## config.mk

```make
export PLATFORM = ihp-sg13g2
export DESIGN_NAME = glm_update_sequencer
export DESIGN_NICKNAME = d
export VERILOG_FILES = /design/src/rtl/glm_seq_pkg.sv /design/src/rtl/glm_seq_partition_iter.sv /design/src/rtl/glm_update_sequencer.sv
export SDC_FILE = /design/constraint.sdc
export NUM_CORES = 1
export LEC_CHECK = 0
export ABC_AREA = 0
export BUFFER_PORTS_ARGS = -buffer_cell sg13g2_buf_2
export CAP_MARGIN = 20
export CELL_PAD_IN_SITES_DETAIL_PLACEMENT = 0
export CELL_PAD_IN_SITES_GLOBAL_PLACEMENT = 1
export CORE_MARGIN = 25
export CORE_UTILIZATION = 40
export DETAILED_ROUTE_END_ITERATION = 7
export GPL_TIMING_DRIVEN = 0
export PLACE_DENSITY = 0.89
export SLEW_MARGIN = 25
export SYNTH_ARGS = -nofsm -noshare
export SYNTH_HDL_FRONTEND = slang
export SYNTH_SLANG_ARGS = --single-unit
```

## constraint.sdc

```tcl
create_clock -name clk -period 4.7 [get_ports clk]
set_input_delay 0.47 -clock clk [delete_from_list [all_inputs] [get_ports clk]]
set_output_delay 0.47 -clock clk [all_outputs]
set_load 0.01 [all_outputs]
```

## src/rtl/glm_seq_pkg.sv

```systemverilog
// Shared types and register-map constants for the GLM update sequencer.
package glm_seq_pkg;

  typedef enum logic [2:0] {
    IDLE,
    ISSUE,
    WAIT,
    ADVANCE,
    FINISH
  } t_seqstate;

  localparam int REG_MODEL_IDX    = 3;
  localparam int REG_FLAGS_IDX    = 4;
  localparam int FLAG_FORWARD_BIT = 0;
  localparam int NUM_REGS         = 5;
  localparam int LINE_W           = 16;

  function automatic logic [LINE_W-1:0] min_lines(input logic [LINE_W-1:0] a,
                                                  input logic [LINE_W-1:0] b);
    return (a < b) ? a : b;
  endfunction

endpackage

```

## src/rtl/glm_seq_partition_iter.sv

```systemverilog
// Walks (sample, line) positions of a minibatch command in partition-sized steps
// and reports the current partition length and last-op flags.
module glm_seq_partition_iter
  import glm_seq_pkg::*;
#(
  parameter int CNT_W = 16
) (
  input  logic              clk,
  input  logic              resetn,
  input  logic              clear,
  input  logic              advance,
  input  logic [CNT_W-1:0]  num_samples,
  input  logic [LINE_W-1:0] model_length,
  input  logic [LINE_W-1:0] part_lines,
  output logic [LINE_W-1:0] line_idx,
  output logic [LINE_W-1:0] len,
  output logic              last_sample,
  output logic              last_op
);

  logic [CNT_W-1:0]  sample_idx;
  logic [LINE_W-1:0] line_nxt;
  logic              line_wrap;

  // len never exceeds the remaining lines, so line_nxt cannot overflow
  assign len         = min_lines(part_lines, model_length - line_idx);
  assign line_nxt    = line_idx + len;
  assign line_wrap   = (line_nxt == model_length);
  assign last_sample = (sample_idx == num_samples - CNT_W'(1));
  assign last_op     = line_wrap && last_sample;

  always_ff @(posedge clk or negedge resetn) begin
    if (!resetn) begin
      line_idx   <= '0;
      sample_idx <= '0;
    end else if (clear) begin
      line_idx   <= '0;
      sample_idx <= '0;
    end else if (advance) begin
      if (line_wrap) begin
        line_idx   <= '0;
        sample_idx <= sample_idx + CNT_W'(1);
      end else begin
        line_idx <= line_nxt;
      end
    end
  end

endmodule

```

## src/rtl/glm_update_sequencer.sv

```systemverilog
// Minibatch sequencer for the GLM update engine: one op per (sample, partition).
// Optional perf counters are built only when GLM_SEQ_PERF_EN is defined.
//
// state   | meaning
// IDLE    | waiting for a command, cmd_ready high
// ISSUE   | pulse upd_start (or skip straight to FINISH for an empty command)
// WAIT    | op outstanding, upd_regs held until upd_done
// ADVANCE | step partition/sample, decide next op or finish
// FINISH  | one-cycle seq_done, back to IDLE
module glm_update_sequencer
  import glm_seq_pkg::*;
#(
  parameter int PART_LINES = 64,
  parameter int CNT_W      = 16
) (
  input  logic                         clk,
  input  logic                         resetn,
  input  logic                         cmd_valid,
  output logic                         cmd_ready,
  input  logic [CNT_W-1:0]             cmd_num_samples,
  input  logic [15:0]                  cmd_model_offset,
  input  logic [15:0]                  cmd_model_length,
  input  logic [15:0]                  cmd_part_lines,
  input  logic                         cmd_forward_en,
  input  logic                         abort,
  output logic                         upd_start,
  output logic [NUM_REGS-1:0][31:0]    upd_regs,
  input  logic                         upd_done,
  output logic                         seq_done,
  output logic                         seq_aborted,
  output logic                         busy,
  output logic                         err_spurious_done,
  output logic [31:0]                  perf_ops,
  output logic [31:0]                  perf_busy_cycles
);

  t_seqstate         state, state_nxt;
  logic [CNT_W-1:0]  num_samples_q;
  logic [15:0]       offset_q, length_q, part_q;
  logic              forward_q, abort_q, init_done;
  logic              accept, degenerate, iter_advance, regs_live;
  logic [15:0]       line_idx, len;
  logic              last_sample, last_op;

  assign accept     = cmd_valid && cmd_ready;
  assign busy       = (state != IDLE);
  assign cmd_ready  = (state == IDLE) && init_done;
  assign degenerate = (num_samples_q == '0) || (length_q == '0);

  always_ff @(posedge clk or negedge resetn) begin
    if (!resetn) begin
      num_samples_q <= '0;
      offset_q      <= '0;
      length_q      <= '0;
      part_q        <= '0;
      forward_q     <= 1'b0;
    end else if (accept) begin
      num_samples_q <= cmd_num_samples;
      offset_q      <= cmd_model_offset;
      length_q      <= cmd_model_length;
      part_q        <= (cmd_part_lines == '0) ? 16'(PART_LINES) : cmd_part_lines;
      forward_q     <= cmd_forward_en;
    end
  end

  // cmd_ready stays low until the first cycle after reset release
  always_ff @(posedge clk or negedge resetn) begin
    if (!resetn) init_done <= 1'b0;
    else         init_done <= 1'b1;
  end

  always_ff @(posedge clk or negedge resetn) begin
    if (!resetn) begin
      abort_q           <= 1'b0;
      err_spurious_done <= 1'b0;
    end else begin
      if (accept || state == FINISH) abort_q <= 1'b0;
      else if (busy && abort)        abort_q <= 1'b1;
      if (accept)                    err_spurious_done <= 1'b0;
      if (upd_done && state != WAIT) err_spurious_done <= 1'b1;
    end
  end

  always_ff @(posedge clk or negedge resetn) begin
    if (!resetn) state <= IDLE;
    else         state <= state_nxt;
  end

  always_comb begin
    state_nxt    = state;
    upd_start    = 1'b0;
    seq_done     = 1'b0;
    seq_aborted  = 1'b0;
    iter_advance = 1'b0;
    case (state)
      IDLE:    if (accept) state_nxt = ISSUE;
      ISSUE: begin
        if (degenerate) begin
          state_nxt = FINISH;
        end else begin
          upd_start = 1'b1;
          state_nxt = WAIT;
        end
      end
      WAIT:    if (upd_done) state_nxt = ADVANCE;
      ADVANCE: begin
        iter_advance = 1'b1;
        state_nxt    = (abort_q || last_op) ? FINISH : ISSUE;
      end
      FINISH: begin
        seq_done    = 1'b1;
        seq_aborted = abort_q;
        state_nxt   = IDLE;
      end
      default: state_nxt = IDLE;
    endcase
  end

  // regs are only driven while an op is being presented or is outstanding
  assign regs_live = upd_start || (state == WAIT);

  always_comb begin
    upd_regs = '0;
    if (regs_live) begin
      upd_regs[REG_MODEL_IDX]                   = {len, offset_q + line_idx};
      upd_regs[REG_FLAGS_IDX][FLAG_FORWARD_BIT] = forward_q && last_sample;
    end
  end

  glm_seq_partition_iter #(.CNT_W(CNT_W)) u_iter (
    .clk          (clk),
    .resetn       (resetn),
    .clear        (accept),
    .advance      (iter_advance),
    .num_samples  (num_samples_q),
    .model_length (length_q),
    .part_lines   (part_q),
    .line_idx     (line_idx),
    .len          (len),
    .last_sample  (last_sample),
    .last_op      (last_op)
  );

`ifdef GLM_SEQ_PERF_EN
  always_ff @(posedge clk or negedge resetn) begin
    if (!resetn) begin
      perf_ops         <= '0;
      perf_busy_cycles <= '0;
    end else if (accept) begin
      perf_ops         <= '0;
      perf_busy_cycles <= '0;
    end else begin
      if (upd_start) perf_ops         <= perf_ops + 32'd1;
      if (busy)      perf_busy_cycles <= perf_busy_cycles + 32'd1;
    end
  end
`else
  assign perf_ops         = '0;
  assign perf_busy_cycles = '0;
`endif

endmodule

```

# Word level (Yosys, flattened, before mapping)
# Cells that the tools add are included.
# totals
regBits,103
inputBits,70
out_inout_bits,230
# classes
add_sub_neg,5
n_lt_le_gt_ge,1
n_eq_ne,9
n_mux,23
n_reduce_logical,21
# op_table
op,n
16-bit two-way mux,8
16-bit zero test,3
33-bit two-way mux,1
16-bit adder,2
16-bit equality test,2
"16-bit by 1-bit adder with 16-bit output, second input constant",1
16-bit less-than comparator,1
"16-bit by 1-bit subtractor with 16-bit output, second input constant",1
16-bit subtractor,1
3-bit two-way mux,4
3-bit one-hot mux with 4 select lines,1
1-bit two-way mux,9
2-bit nonzero test,4
"3-bit by 2-bit equality test with 1-bit output, second input constant",2
1-bit logical AND,6
1-bit logical OR,4
"2-bit != test, second input constant",2
2-bit AND reduction,2
"3-bit by 1-bit equality test with 1-bit output, second input constant",1
"3-bit equality test, second input constant",1
3-bit zero test,1
"3-bit by 2-bit != test with 1-bit output, second input constant",1
3-bit nonzero test,1

# Logic depth before layout (Yosys ltp)
# Gate-level depths: netlist of run 1.
# logic_depth
word_depth,9
depth_mapped,26
ltp_nobuf,21

# Hierarchy
# A second synthesis of run 1 with hierarchy kept.
# hier_totals
cells_unflattened,1245
area_unflattened_um2,16450.4
# modules_own_cells
mod,n_inst,cells_each,area_per_inst_um2,seq_area_each_um2
glm_seq_partition_iter,1,705,8356.5,1567.6
glm_update_sequencer,1,540,8093.9,3478.2

# Worst setup path after synthesis of run 1
# No wires, ideal clock.
# synth_timing
kind,reg-to-reg
from,register length_q[8]
to,register u_iter.line_idx[14]
arrival_time_ns,3.323
required_ns,4.572
setup_slack_ns,1.249
path_stages_with_launch,26
path_buffers,4
synth_period_minus_slack_ns,3.451
cell_sequence,dfrbpq_1 -> buf_8 -> xnor2_1 -> and4_1 -> and3_1 -> o21ai_1 -> a221oi_1 -> or4_1 -> a22oi_1 -> or3_1 -> a21o_1 -> a21o_1 -> a22oi_1 -> buf_8 -> mux2_2 -> a221oi_1 -> or4_1 -> buf_4 -> a221oi_1 -> a221oi_1 -> o21ai_1 -> buf_4 -> a221oi_1 -> xor2_1 -> a21oi_1 -> o21ai_1
# synth_via
elab_chain_cells,8
# synth_rtl
element,line_no,rtl
"start, declared",glm_update_sequencer.sv:39,"logic [15:0] offset_q, length_q, part_q;"
"start signal, assigned",glm_update_sequencer.sv:60,length_q <= cmd_model_length;
16-bit subtractor,glm_seq_partition_iter.sv:26,"assign len = min_lines(part_lines, model_length - line_idx);"
16-bit less-than comparator,glm_seq_pkg.sv:20,return (a < b) ? a : b;
16-bit two-way mux,glm_seq_pkg.sv:20,
16-bit adder,glm_seq_partition_iter.sv:27,assign line_nxt = line_idx + len;
16-bit equality test,glm_seq_partition_iter.sv:28,assign line_wrap = (line_nxt == model_length);
16-bit two-way mux (*),glm_seq_partition_iter.sv:40,if (line_wrap) begin
16-bit two-way mux (*),glm_seq_partition_iter.sv:39,end else if (advance) begin
16-bit two-way mux (*),glm_seq_partition_iter.sv:36,end else if (clear) begin
"end signal, assigned",glm_seq_partition_iter.sv:44,line_idx <= line_nxt;
"end, declared",glm_seq_partition_iter.sv:15,"output logic [LINE_W-1:0] line_idx,"
# Mark *: on every way between the ends. The rest lies on a longest branch, timed or not. The select of a mux whose other input is x is not followed.
# A chain may end at the register's enable or synchronous reset.

==> results.tsv, run 1 <==
stage	metric	value	unit
critical_path	crit path DAT	3.96	ns
clock_tree	hold_buf cts	0	
place	dpl hpwl	37500	um
min_path	HP Class	reg -> reg	
timing	Final period util	0.942	
cells_and_area	Final Util	0.506	
global_routing	first-pass GRT wire length	63700	um
place	placed cell area	18400	um^2
synth	#FFs+latches synth	103	
critical_path	Critical Path Fanout Max	8	
routing	first drt pass iteration count	5	
timing	final worst slack	0.273	ns
synth	area share of xor/xnor cells in the synthesized design	0.0797	
timing	skew final	0.00898	ns
floorplanning	# Taps	0	
synth	main combinational cell family by area after synthesis	simple AND/OR/NAND/NOR gates	
floorplanning	die height	248	um
clock_tree	clock-pin transition on the worst setup and hold timing paths	0.03	ns
floorplanning	total die area	61400	um^2
critical_path	Worst path slowest cell	and4_1	
routing	routed vias	8390	
floorplanning	Die X	248	um
critical_path	Worst setup SP type	flip-flop	
clock_tree	CTS root buf	buf_8	
floorplanning	core area	38000	um^2
synth	Ys Warns	1	
global_routing	vias in the first global route	8670	
routing	Metal4 wire length	1480	um
global_routing	largest net degree at the start of global routing	17	
pwr	Overall Power	6.80	mW
synth	share of the synthesized area in the top cell type	0.322	
synth	top post-synthesis cells by count	buf_1, dfrbpq_1, nor2_1	
synth	Simple-Gate Fraction of Synth Area	0.240	
timing	max-fanout violation count	1	
routing	post-route ant nets	0	
critical_path	CP peak stage delay	0.20	ns
critical_path	cell count of the worst reg-to-reg path	29	
critical_path	worst setup path endpoint	upd_regs[113]	
timing	slew at the pin closest to its max-slew limit	0.428	ns
timing	Finish-stage setup viols	0	
routing	final wirelength	43800	um
synth	mux cell area share after synthesis	0.0813	
clock_tree	Num CTS Buffers	17	
floorplanning	I/O pin total	300	
synth	Top FF cell, synth	dfrbpq_1	
clock_tree	clk buf depth	2	
place	IO Port Bufs	108	
synth	Synth Cell Area	15700	um^2
synth	register area share after synthesis	0.322	
global_routing	antenna violations before repair	0	
clock_tree	clk sinks	103	
clock_tree	H-Tree Depth	4	
critical_path	Setup Crit Path Kind	reg -> out	
pwr	Pwr Density	353	nW/um^2
cells_and_area	Final Instance Area	19200	um^2
cells_and_area	ant diodes	0	
routing	Metal3 routed WL	20300	um
place	dpl ws	0.141	ns
critical_path	CP Capture Type	primary output	
cells_and_area	Filler cells	2345	
floorplanning	Cell Rows	51	
critical_path	Worst Setup SP	length_q[7]	
critical_path	r2r endpoint	u_iter.sample_idx[13]	
place	Placer Congestion	0.605	
routing	DRT Metal2 WL	22000	um
critical_path	Reg-to-Reg Start	length_q[7]	
synth	post-synth cell types	38	
routing	residual DRC count	0	
pwr	LEAKAGE	1250	nW
routing	Wirelength per Cell	27.8	um
synth	post-synthesis compound-gate area fraction	0.124	
timing	final hold violations	0	
timing	Slew Viols, Final	0	
cells_and_area	share of cells above drive strength 1	0.101	
routing	post-DR vias/cell	5.32	
run_status	status	finished with violations	
pwr	maximum VDD drop	12.5	mV
timing	Final min period	4.43	ns
routing	number of DRC markers in iteration 0	533	
clock_tree	CTS tree	done	
cells_and_area	final net count	1640	
synth	cells after synthesis	1197	
flow_run	Max Cap Viol	0	
synth	Synth area leaders	dfrbpq_1, buf_1, mux2_1	
floorplanning	initial core utilization	0.412	
critical_path	Worst R2R Setup Slack	0.35	ns
critical_path	WP data required	4.23	ns
synth	most numerous cell in the Yosys netlist	buf_1	
timing	fmax	226	MHz
timing	relative slew slack	0.829	
synth	Avg Synthesized Cell Area	13.1	um^2
cells_and_area	Layout area overhead	22.8	%
run_status	violations in the final reports	max-fanout violations	
global_routing	GRT overflow	0	
global_routing	GRT Overall Usage	0.0926	
clock_tree	Worst-Skew Late Latency	0.30	ns
synth	post-synth top area cell	dfrbpq_1	
[state kept, by name (all words and copies together) (netlist names)]
signal             cells
state                  3
part_q                16
length_q              16
num_samples_q         16
abort_q                1
forward_q              1
u_iter.sample_idx     16
init_done              1
err_spurious_done      1
offset_q              16
u_iter.line_idx       16
[layout by cell type (no fill, tap or decap), types with 12 or more instances in the layout]
cell and n:
buf_1 299, tielo 191, buf_2 120, nor2_1 103, dfrbpq_1 103, o21ai_1 89, nand2_1 88, mux2_1 68
inv_1 60, a21oi_1 52, xor2_1 44, xnor2_1 42, nor2b_1 40, nand2b_1 38, nand3_1 31, nor4_1 23
and2_1 21, nor3_1 20, a21o_1 19, a221oi_1 19, buf_16 16, or2_1 12, nand4_1 12
[final cells by class]
type / count / area [um^2] / share of cell area
buffer: 267 / 2100 / 0.109
timing repair buffer: 164 / 1390 / 0.0724
tie: 192 / 1390 / 0.0724
clock buffer: 17 / 749 / 0.0390
sequential: 103 / 5050 / 0.262
multi-input combinational: 774 / 8220 / 0.428
inverter: 51 / 278 / 0.0144
clock inverter: 9 / 49.0 / 0.00255
[critical path: cells and delay by family (launching register included)]
kind	cells	cell delay [ns]
muxes	1	0.19
buffers and inverters	12	1.68
AOI/OAI and AO/OA	6	0.72
and+or+nand+nor	6	0.88
DFF	1	0.17
[cell families after synthesis]
kind of cell           count (synthesis)
AND/OR/NAND/NOR                      426
multiplexers                          70
other                                  2
buffers and inverters                318
XOR/XNOR                              86
AO/OA/AOI/OAI                        192
flip-flops                           103
[worst min-delay path by stage]
stage	from	end	slack (ns)	depth (start not counted)
CTS	err_spurious_done	err_spurious_done	0.31	2
detailed placement	err_spurious_done	err_spurious_done	0.29	2
global route	cmd_model_length[5]	length_q[5]	0.30	3
floorplan	abort_q	abort_q	0.27	2
global placement	err_spurious_done	err_spurious_done	0.29	2
finish	err_spurious_done	err_spurious_done	0.31	2
[per-layer routing]
layer | track usage | up-vias | part of all wire
Metal5 | 0 | - | 0.0019
Metal1 | - | 4446 | -
Metal3 | 0.158 | 190 | 0.46
Metal2 | 0.214 | 3741 | 0.50
Metal4 | 0.00498 | 13 | 0.034
[report_power, final]
group	internal, mW	switching, mW
Combinational	1.83	2.32
Clock	0.516	0.281
Sequential	1.67	0.179
Total	4.02	2.78
[what timing repair did]
item,in CTS,in global routing
gates cloned,0,0
setup endpoints to repair,1,20
gates resized for setup,0,3
pin swaps,1,5
setup buffers,0,4
[per-stage QoR]
step                      TNS [ns]  std cells  hold WS (ns)
after CTS                        0       1573         0.305
after floorplan                  0       1387         0.271
after global routing       -0.0121       1577         0.298
final                            0       1577         0.309
after detailed placement         0       1547         0.294
after global placement           0       1495         0.291
Note: power is estimated with default switching activity, not from simulation.
==> run 2, diff against run 1 <==
--- a/config.mk
+++ b/config.mk
@@ -14,7 +14,7 @@
 export CORE_UTILIZATION = 40
 export DETAILED_ROUTE_END_ITERATION = 7
 export GPL_TIMING_DRIVEN = 0
-export PLACE_DENSITY = 0.89
+export PLACE_DENSITY = 0.85
 export SLEW_MARGIN = 25
 export SYNTH_ARGS = -nofsm -noshare
 export SYNTH_HDL_FRONTEND = slang
==> constraint.sdc (replaced) <==
create_clock -name clk -period 4.4 [get_ports clk]
set_input_delay 0.44 -clock clk [delete_from_list [all_inputs] [get_ports clk]]
set_output_delay 0.44 -clock clk [all_outputs]
set_load 0.01 [all_outputs]
==> results.tsv, run 2 (synthesis results as in run 1) <==
stage	metric	value	unit	change
run_status	status	finished with violations		unchanged
run_status	violations in the final reports	max-fanout violations		unchanged
place	dpl ws	-0.216	ns	was 0.141 ns
routing	Metal3 routed WL	20400	um	was 20300 um
critical_path	WP data required	3.96	ns	was 4.23 ns
critical_path	CP peak stage delay	0.31	ns	was 0.20 ns
floorplanning	total die area	61400	um^2	unchanged
clock_tree	clock-pin transition on the worst setup and hold timing paths	0.03	ns	about the same
global_routing	GRT Overall Usage	0.0939		was 0.0926
critical_path	critical path's top delay family	buffers and inverters		unchanged
cells_and_area	Layout area overhead	24.1	%	was 22.8%
clock_tree	Worst-Skew Late Latency	0.32	ns	was 0.30 ns
timing	Slew Viols, Final	0		unchanged
pwr	Psw	3.03	mW	was 2.78 mW
clock_tree	clk buf depth	2		unchanged
pwr	sw frac	0.408		was 0.409
timing	Final min period	4.19	ns	
cells_and_area	share of cells above drive strength 1	0.113		was 0.101
critical_path	Worst setup SP type	flip-flop		unchanged
clock_tree	H-Tree Depth	4		unchanged
critical_path	Worst path slowest cell	a21oi_1		was and4_1
timing	Finish-stage setup viols	0		unchanged
pwr	Gate power share	0.619		was 0.610
cells_and_area	Final Instance Area	19400	um^2	was 19200 um^2
global_routing	largest net degree at the start of global routing	17		unchanged
routing	post-route ant nets	0		unchanged
global_routing	first-pass GRT wire length	64900	um	was 63700 um
pwr	maximum VDD drop	12.9	mV	was 12.5 mV
min_path	HP Class	in -> reg		was reg -> reg
floorplanning	I/O pin total	300		unchanged
cells_and_area	ant diodes	0		unchanged
timing	final hold violations	0		unchanged
clock_tree	hold_buf cts	0		unchanged
cells_and_area	most frequent cells in the layout	buf_1, tielo, buf_2		unchanged
routing	routed vias	8443		was 8390
routing	first drt pass iteration count	5		unchanged
place	Placer Congestion	0.598		was 0.605
cells_and_area	commonest non-fill, non-tap cell in the layout	buf_1		unchanged
timing	relative slew slack	0.825		was 0.829
timing	final worst slack	0.212	ns	was 0.273 ns
critical_path	Worst Setup SP	u_iter.line_idx[8]		was length_q[7]
flow_run	Max Cap Viol	0		unchanged
global_routing	GRT overflow	0		unchanged
critical_path	Critical Path Fanout Max	8		unchanged
critical_path	Levels on crit path	24		was 25
global_routing	vias in the first global route	8782		was 8670
place	IO Port Bufs	108		unchanged
timing	max-fanout violation count	1		unchanged
global_routing	antenna violations before repair	0		unchanged
clock_tree	clk sinks	103		unchanged
routing	DRT Metal2 WL	22700	um	was 22000 um
critical_path	crit path DAT	3.75	ns	was 3.96 ns
routing	Wirelength per Cell	27.9	um	was 27.8 um
critical_path	Reg-to-Reg Start	u_iter.line_idx[8]		was length_q[7]
routing	residual DRC count	0		unchanged
clock_tree	CTS tree	done		unchanged
floorplanning	initial core utilization	0.412		unchanged
critical_path	cell with the most instances on the worst path	buf_2		
clock_tree	CTS root buf	buf_8		unchanged
floorplanning	Die X	248	um	unchanged
critical_path	crit-path cells	buf_8 > xnor2_1 > and4_1 > and3_1 > o21ai_1 > buf_2 > buf_2 > a221oi_1 > or4_1 > a22oi_1 > or3_1 > a21o_1 > a21o_1 > a22oi_1 > buf_8 > buf_4 > buf_8 > buf_2 > buf_1 > buf_4 > nor2_1 > a21oi_1 > nor2b_1 > buf_2		
pwr	Pwr Density	382	nW/um^2	was 353 nW/um^2
cells_and_area	final net count	1657		was 1640
pwr	sequential power share	0.266		was 0.272
pwr	Clk pwr share	0.115		was 0.117
pwr	LEAKAGE	1240	nW	was 1250 nW
place	dpl hpwl	37600	um	was 37500 um
routing	final wirelength	44500	um	was 43800 um
timing	skew final	0.0197	ns	was 0.00898 ns
place	placed cell area	18400	um^2	unchanged
routing	number of DRC markers in iteration 0	493		was 533
timing	Final period util	0.952		
pwr	Overall Power	7.42	mW	was 6.80 mW
routing	post-DR vias/cell	5.30		was 5.32
clock_tree	Num CTS Buffers	17		unchanged
routing	Metal4 wire length	1370	um	was 1480 um
place	Cells after DPL	1547		unchanged
critical_path	Setup Crit Path Kind	reg -> out		unchanged
timing	slew at the pin closest to its max-slew limit	0.438	ns	was 0.428 ns
cells_and_area	fin cells	1594		was 1577
critical_path	cell count of the worst reg-to-reg path	29		unchanged
pwr	cell internal pwr	4.39	mW	was 4.02 mW
min_path	Hold Startpoint	cmd_model_offset[7]		was err_spurious_done
critical_path	CP Capture Type	primary output		unchanged
floorplanning	core area	38000	um^2	unchanged
floorplanning	die height	248	um	unchanged
floorplanning	Cell Rows	51		unchanged
min_path	Hold Path Stages	3		was 2
critical_path	crit path buf inv count	10		was 12
timing	fmax	239	MHz	
floorplanning	# Taps	0		unchanged
-- run 2: repair_timing --
item,CTS,global route
pin swaps,1,28
resized for setup,3,21
setup buffers,1,21
gates cloned,0,0
endpoints found under the setup margin,17,30
-- run 2: power groups by stage --
stage	logic, mW	registers, mW	clock network (mW)
detailed placement	4.36	1.98	0
floorplan	3.19	1.92	0
finish	4.59	1.98	0.853
global route	5.02	2.01	0.902
global placement	4.17	1.98	0
CTS	4.40	1.98	0.863
-- run 2: metal layers --
metal | global-route usage | share of wire | vias up
Metal3 | 0.157 | 0.46 | 200
Metal5 | 0.000562 | 0.0018 | -
Metal1 | - | - | 4471
Metal2 | 0.221 | 0.51 | 3768
Metal4 | 0.00358 | 0.031 | 4
-- run 2: stage by stage --
step | util | setup TNS, ns | hold WS, ns
2_1_floorplan | - | 0 | 0.271
3_3_place_gp | 0.474 | 0 | 0.291
3_5_place_dp | 0.484 | -1.29 | 0.294
4_1_cts | 0.505 | 0 | 0.279
5_1_grt | 0.511 | -0.0489 | 0.225
6_report | 0.511 | 0 | 0.285
-- run 2: worst paths after layout --
kind	slack (ns)	end
worst max-delay path	0.21	upd_regs[122]
worst min-delay path	0.29	offset_q[7]
worst max register to register	0.28	u_iter.sample_idx[13]
worst min register to register	0.31	err_spurious_done
max in group asynchronous	2.96	length_q[11]
min in group asynchronous	0.58	u_iter.line_idx[8]
-- run 2: tightest hold or removal path, stage by stage --
cell and delay [ns]:
buf_2 0.06, nand2_1 0.03, o21ai_1 0.04
-- run 2: cell type report --
type                    instances  area [um^2]
fillers                      2362        18600
clock buffers                  17          749
plain buffers                 266         2100
repair buffers                182         1570
tie cells                     192         1390
clock inverters                 9         49.0
inverters                      51          278
flip-flops and latches        103         5050
multi-input cells             774         8260
==> run 3, diff against run 2 <==
--- a/config.mk
+++ b/config.mk
@@ -7,7 +7,7 @@
 export LEC_CHECK = 0
 export ABC_AREA = 0
 export BUFFER_PORTS_ARGS = -buffer_cell sg13g2_buf_2
-export CAP_MARGIN = 20
+export CAP_MARGIN = 5
 export CELL_PAD_IN_SITES_DETAIL_PLACEMENT = 0
 export CELL_PAD_IN_SITES_GLOBAL_PLACEMENT = 1
 export CORE_MARGIN = 25
@@ -15,6 +15,7 @@
 export DETAILED_ROUTE_END_ITERATION = 7
 export GPL_TIMING_DRIVEN = 0
 export PLACE_DENSITY = 0.85
+export RECOVER_POWER = 25
 export SLEW_MARGIN = 25
 export SYNTH_ARGS = -nofsm -noshare
 export SYNTH_HDL_FRONTEND = slang
==> constraint.sdc (replaced) <==
create_clock -name clk -period 4.4 [get_ports clk]
set_input_delay 0.44 -clock clk [delete_from_list [all_inputs] [get_ports clk]]
set_output_delay 0.44 -clock clk [all_outputs]
set_load 0.05 [all_outputs]
==> results.tsv, run 3 (synthesis results as in run 1) <==
stage	metric	value	unit	change
timing	Finish-stage setup viols	0		unchanged
routing	Metal4 wire length	1460	um	was 1370 um
timing	Slew Viols, Final	0		unchanged
floorplanning	initial core utilization	0.412		unchanged
floorplanning	Die X	248	um	unchanged
global_routing	antenna violations before repair	0		unchanged
timing	max-fanout violation count	1		unchanged
flow_run	Max Cap Viol	0		unchanged
pwr	LEAKAGE	1240	nW	about the same
critical_path	Setup Crit Path Kind	reg -> out		unchanged
global_routing	first-pass GRT wire length	64900	um	about the same
pwr	Overall Power	7.99	mW	was 7.42 mW
floorplanning	I/O pin total	300		unchanged
run_status	violations in the final reports	max-fanout violations		unchanged
timing	fmax	241	MHz	was 239 MHz
timing	relative slew slack	0.828		was 0.825
timing	final hold violations	0		unchanged
cells_and_area	share of cells above drive strength 1	0.114		was 0.113
cells_and_area	ant diodes	0		unchanged
timing	Final period util	0.943		was 0.952
clock_tree	H-Tree Depth	4		unchanged
critical_path	crit path DAT	3.71	ns	was 3.75 ns
critical_path	Worst setup SP type	flip-flop		unchanged
global_routing	largest net degree at the start of global routing	17		unchanged
critical_path	Critical Path Fanout Max	8		unchanged
critical_path	WP data required	3.96	ns	about the same
cells_and_area	fin cells	1593		was 1594
routing	post-DR vias/cell	5.31		was 5.30
floorplanning	core area	38000	um^2	unchanged
clock_tree	Num CTS Buffers	17		unchanged
floorplanning	die height	248	um	unchanged
place	Cells after DPL	1547		unchanged
routing	first drt pass iteration count	4		was 5
routing	final wirelength	44500	um	about the same
pwr	Pwr Density	410	nW/um^2	was 382 nW/um^2
routing	Wirelength per Cell	28.0	um	was 27.9 um
cells_and_area	most frequent cells in the layout	buf_1, tielo, buf_2		unchanged
clock_tree	clk sinks	103		unchanged
clock_tree	Worst-Skew Late Latency	0.31	ns	was 0.32 ns
critical_path	critical path's top delay family	buffers and inverters		unchanged
routing	number of DRC markers in iteration 0	484		was 493
timing	skew final	0.0195	ns	was 0.0197 ns
floorplanning	# Taps	0		unchanged
place	dpl hpwl	37600	um	unchanged
timing	slew at the pin closest to its max-slew limit	0.431	ns	was 0.438 ns
run_status	status	finished with violations		unchanged
critical_path	Worst path slowest cell	and4_1		was a21oi_1
routing	Metal3 routed WL	20400	um	about the same
global_routing	vias in the first global route	8782		unchanged
cells_and_area	final net count	1656		was 1657
place	IO Port Bufs	108		unchanged
place	Placer Congestion	0.598		unchanged
clock_tree	CTS root buf	buf_8		unchanged
floorplanning	total die area	61400	um^2	unchanged
critical_path	crit path buf inv count	12		was 10
critical_path	cell with the most instances on the worst path	buf_4		was buf_2
pwr	maximum VDD drop	13.0	mV	was 12.9 mV
cells_and_area	commonest non-fill, non-tap cell in the layout	buf_1		unchanged
min_path	HP Class	in -> reg		unchanged
clock_tree	hold_buf cts	0		unchanged
routing	routed vias	8461		was 8443
floorplanning	Cell Rows	51		unchanged
routing	post-route ant nets	0		unchanged
critical_path	CP peak stage delay	0.23	ns	was 0.31 ns
clock_tree	clk buf depth	2		unchanged
timing	Final min period	4.15	ns	was 4.19 ns
cells_and_area	Layout area overhead	24.3	%	was 24.1%
clock_tree	clock-pin transition on the worst setup and hold timing paths	0.03	ns	about the same
routing	residual DRC count	0		unchanged
global_routing	GRT overflow	0		unchanged
routing	DRT Metal2 WL	22600	um	was 22700 um
clock_tree	CTS tree	done		unchanged
global_routing	GRT Overall Usage	0.0939		about the same
critical_path	CP Capture Type	primary output		unchanged
run 3: cell types whose count changed in the layout (fill, tap and decap cells not counted):
cell,delta
nor2_1,-1
buf_8,+2
a21oi_2,+1
nor2_2,+1
a21oi_1,-1
buf_2,-4
buf_4,+1
run 3: cell type report:
type | instances | area (um^2)
tie | 192 | 1390
timing repair buffer | 181 | 1590
clock buffer | 17 | 749
sequential | 103 | 5050
fill | 2359 | 18600
buffer | 266 | 2100
inverter | 51 | 278
clock inverter | 9 | 49.0
multi-input combinational | 774 | 8270
run 3: final timing paths:
path / start / end / slack (ns) / depth (start not counted)
max in group asynchronous: resetn / length_q[11] / 2.97 / 5
hold reg to reg: err_spurious_done / err_spurious_done / 0.31 / 2
hold / removal: cmd_model_offset[7] / offset_q[7] / 0.29 / 3
min in group asynchronous: resetn / u_iter.line_idx[8] / 0.57 / 2
setup reg to reg: u_iter.line_idx[8] / u_iter.line_idx[15] / 0.32 / 29
setup / recovery: u_iter.line_idx[8] / upd_regs[113] / 0.25 / 25
run 3: metrics by stage:
step	instance area (um^2)	utilization	setup slack, ns	setup TNS [ns]	hold WS [ns]
after detailed placement	18400	0.484	-0.216	-1.30	0.294
after global placement	18000	0.474	0.393	0	0.291
after global routing	19500	0.512	-0.0147	-0.0147	0.225
after floorplan	17000	-	0.898	0	0.271
final	19500	0.512	0.250	0	0.289
after CTS	19200	0.505	0.0254	0	0.279
run 3: report_power, final:
group / switching (mW) / internal (mW)
sequential: 0.191 / 1.79
combinational: 3.07 / 2.09
clock: 0.299 / 0.551
run 3: what timing repair did:
item                       4_1_cts  5_1_grt
setup buffers                    2       19
gates resized for setup          4       28
setup endpoints to repair       19       25
pin swaps                        1       29
run 3: worst min-delay path, delay by kind of cell:
family | cells | cell delay (ns)
buffers and inverters | 1 | 0.06
AND/OR/NAND/NOR | 1 | 0.03
AO/OA/AOI/OAI | 1 | 0.04
run 3: routing by layer:
layer   global-route usage  part of all wire  up-vias
Metal3               0.157              0.46      219
Metal4             0.00358             0.033       11
Metal1                   -                 -     4476
Metal2               0.221              0.51     3755
Metal5            0.000562            0.0027        -
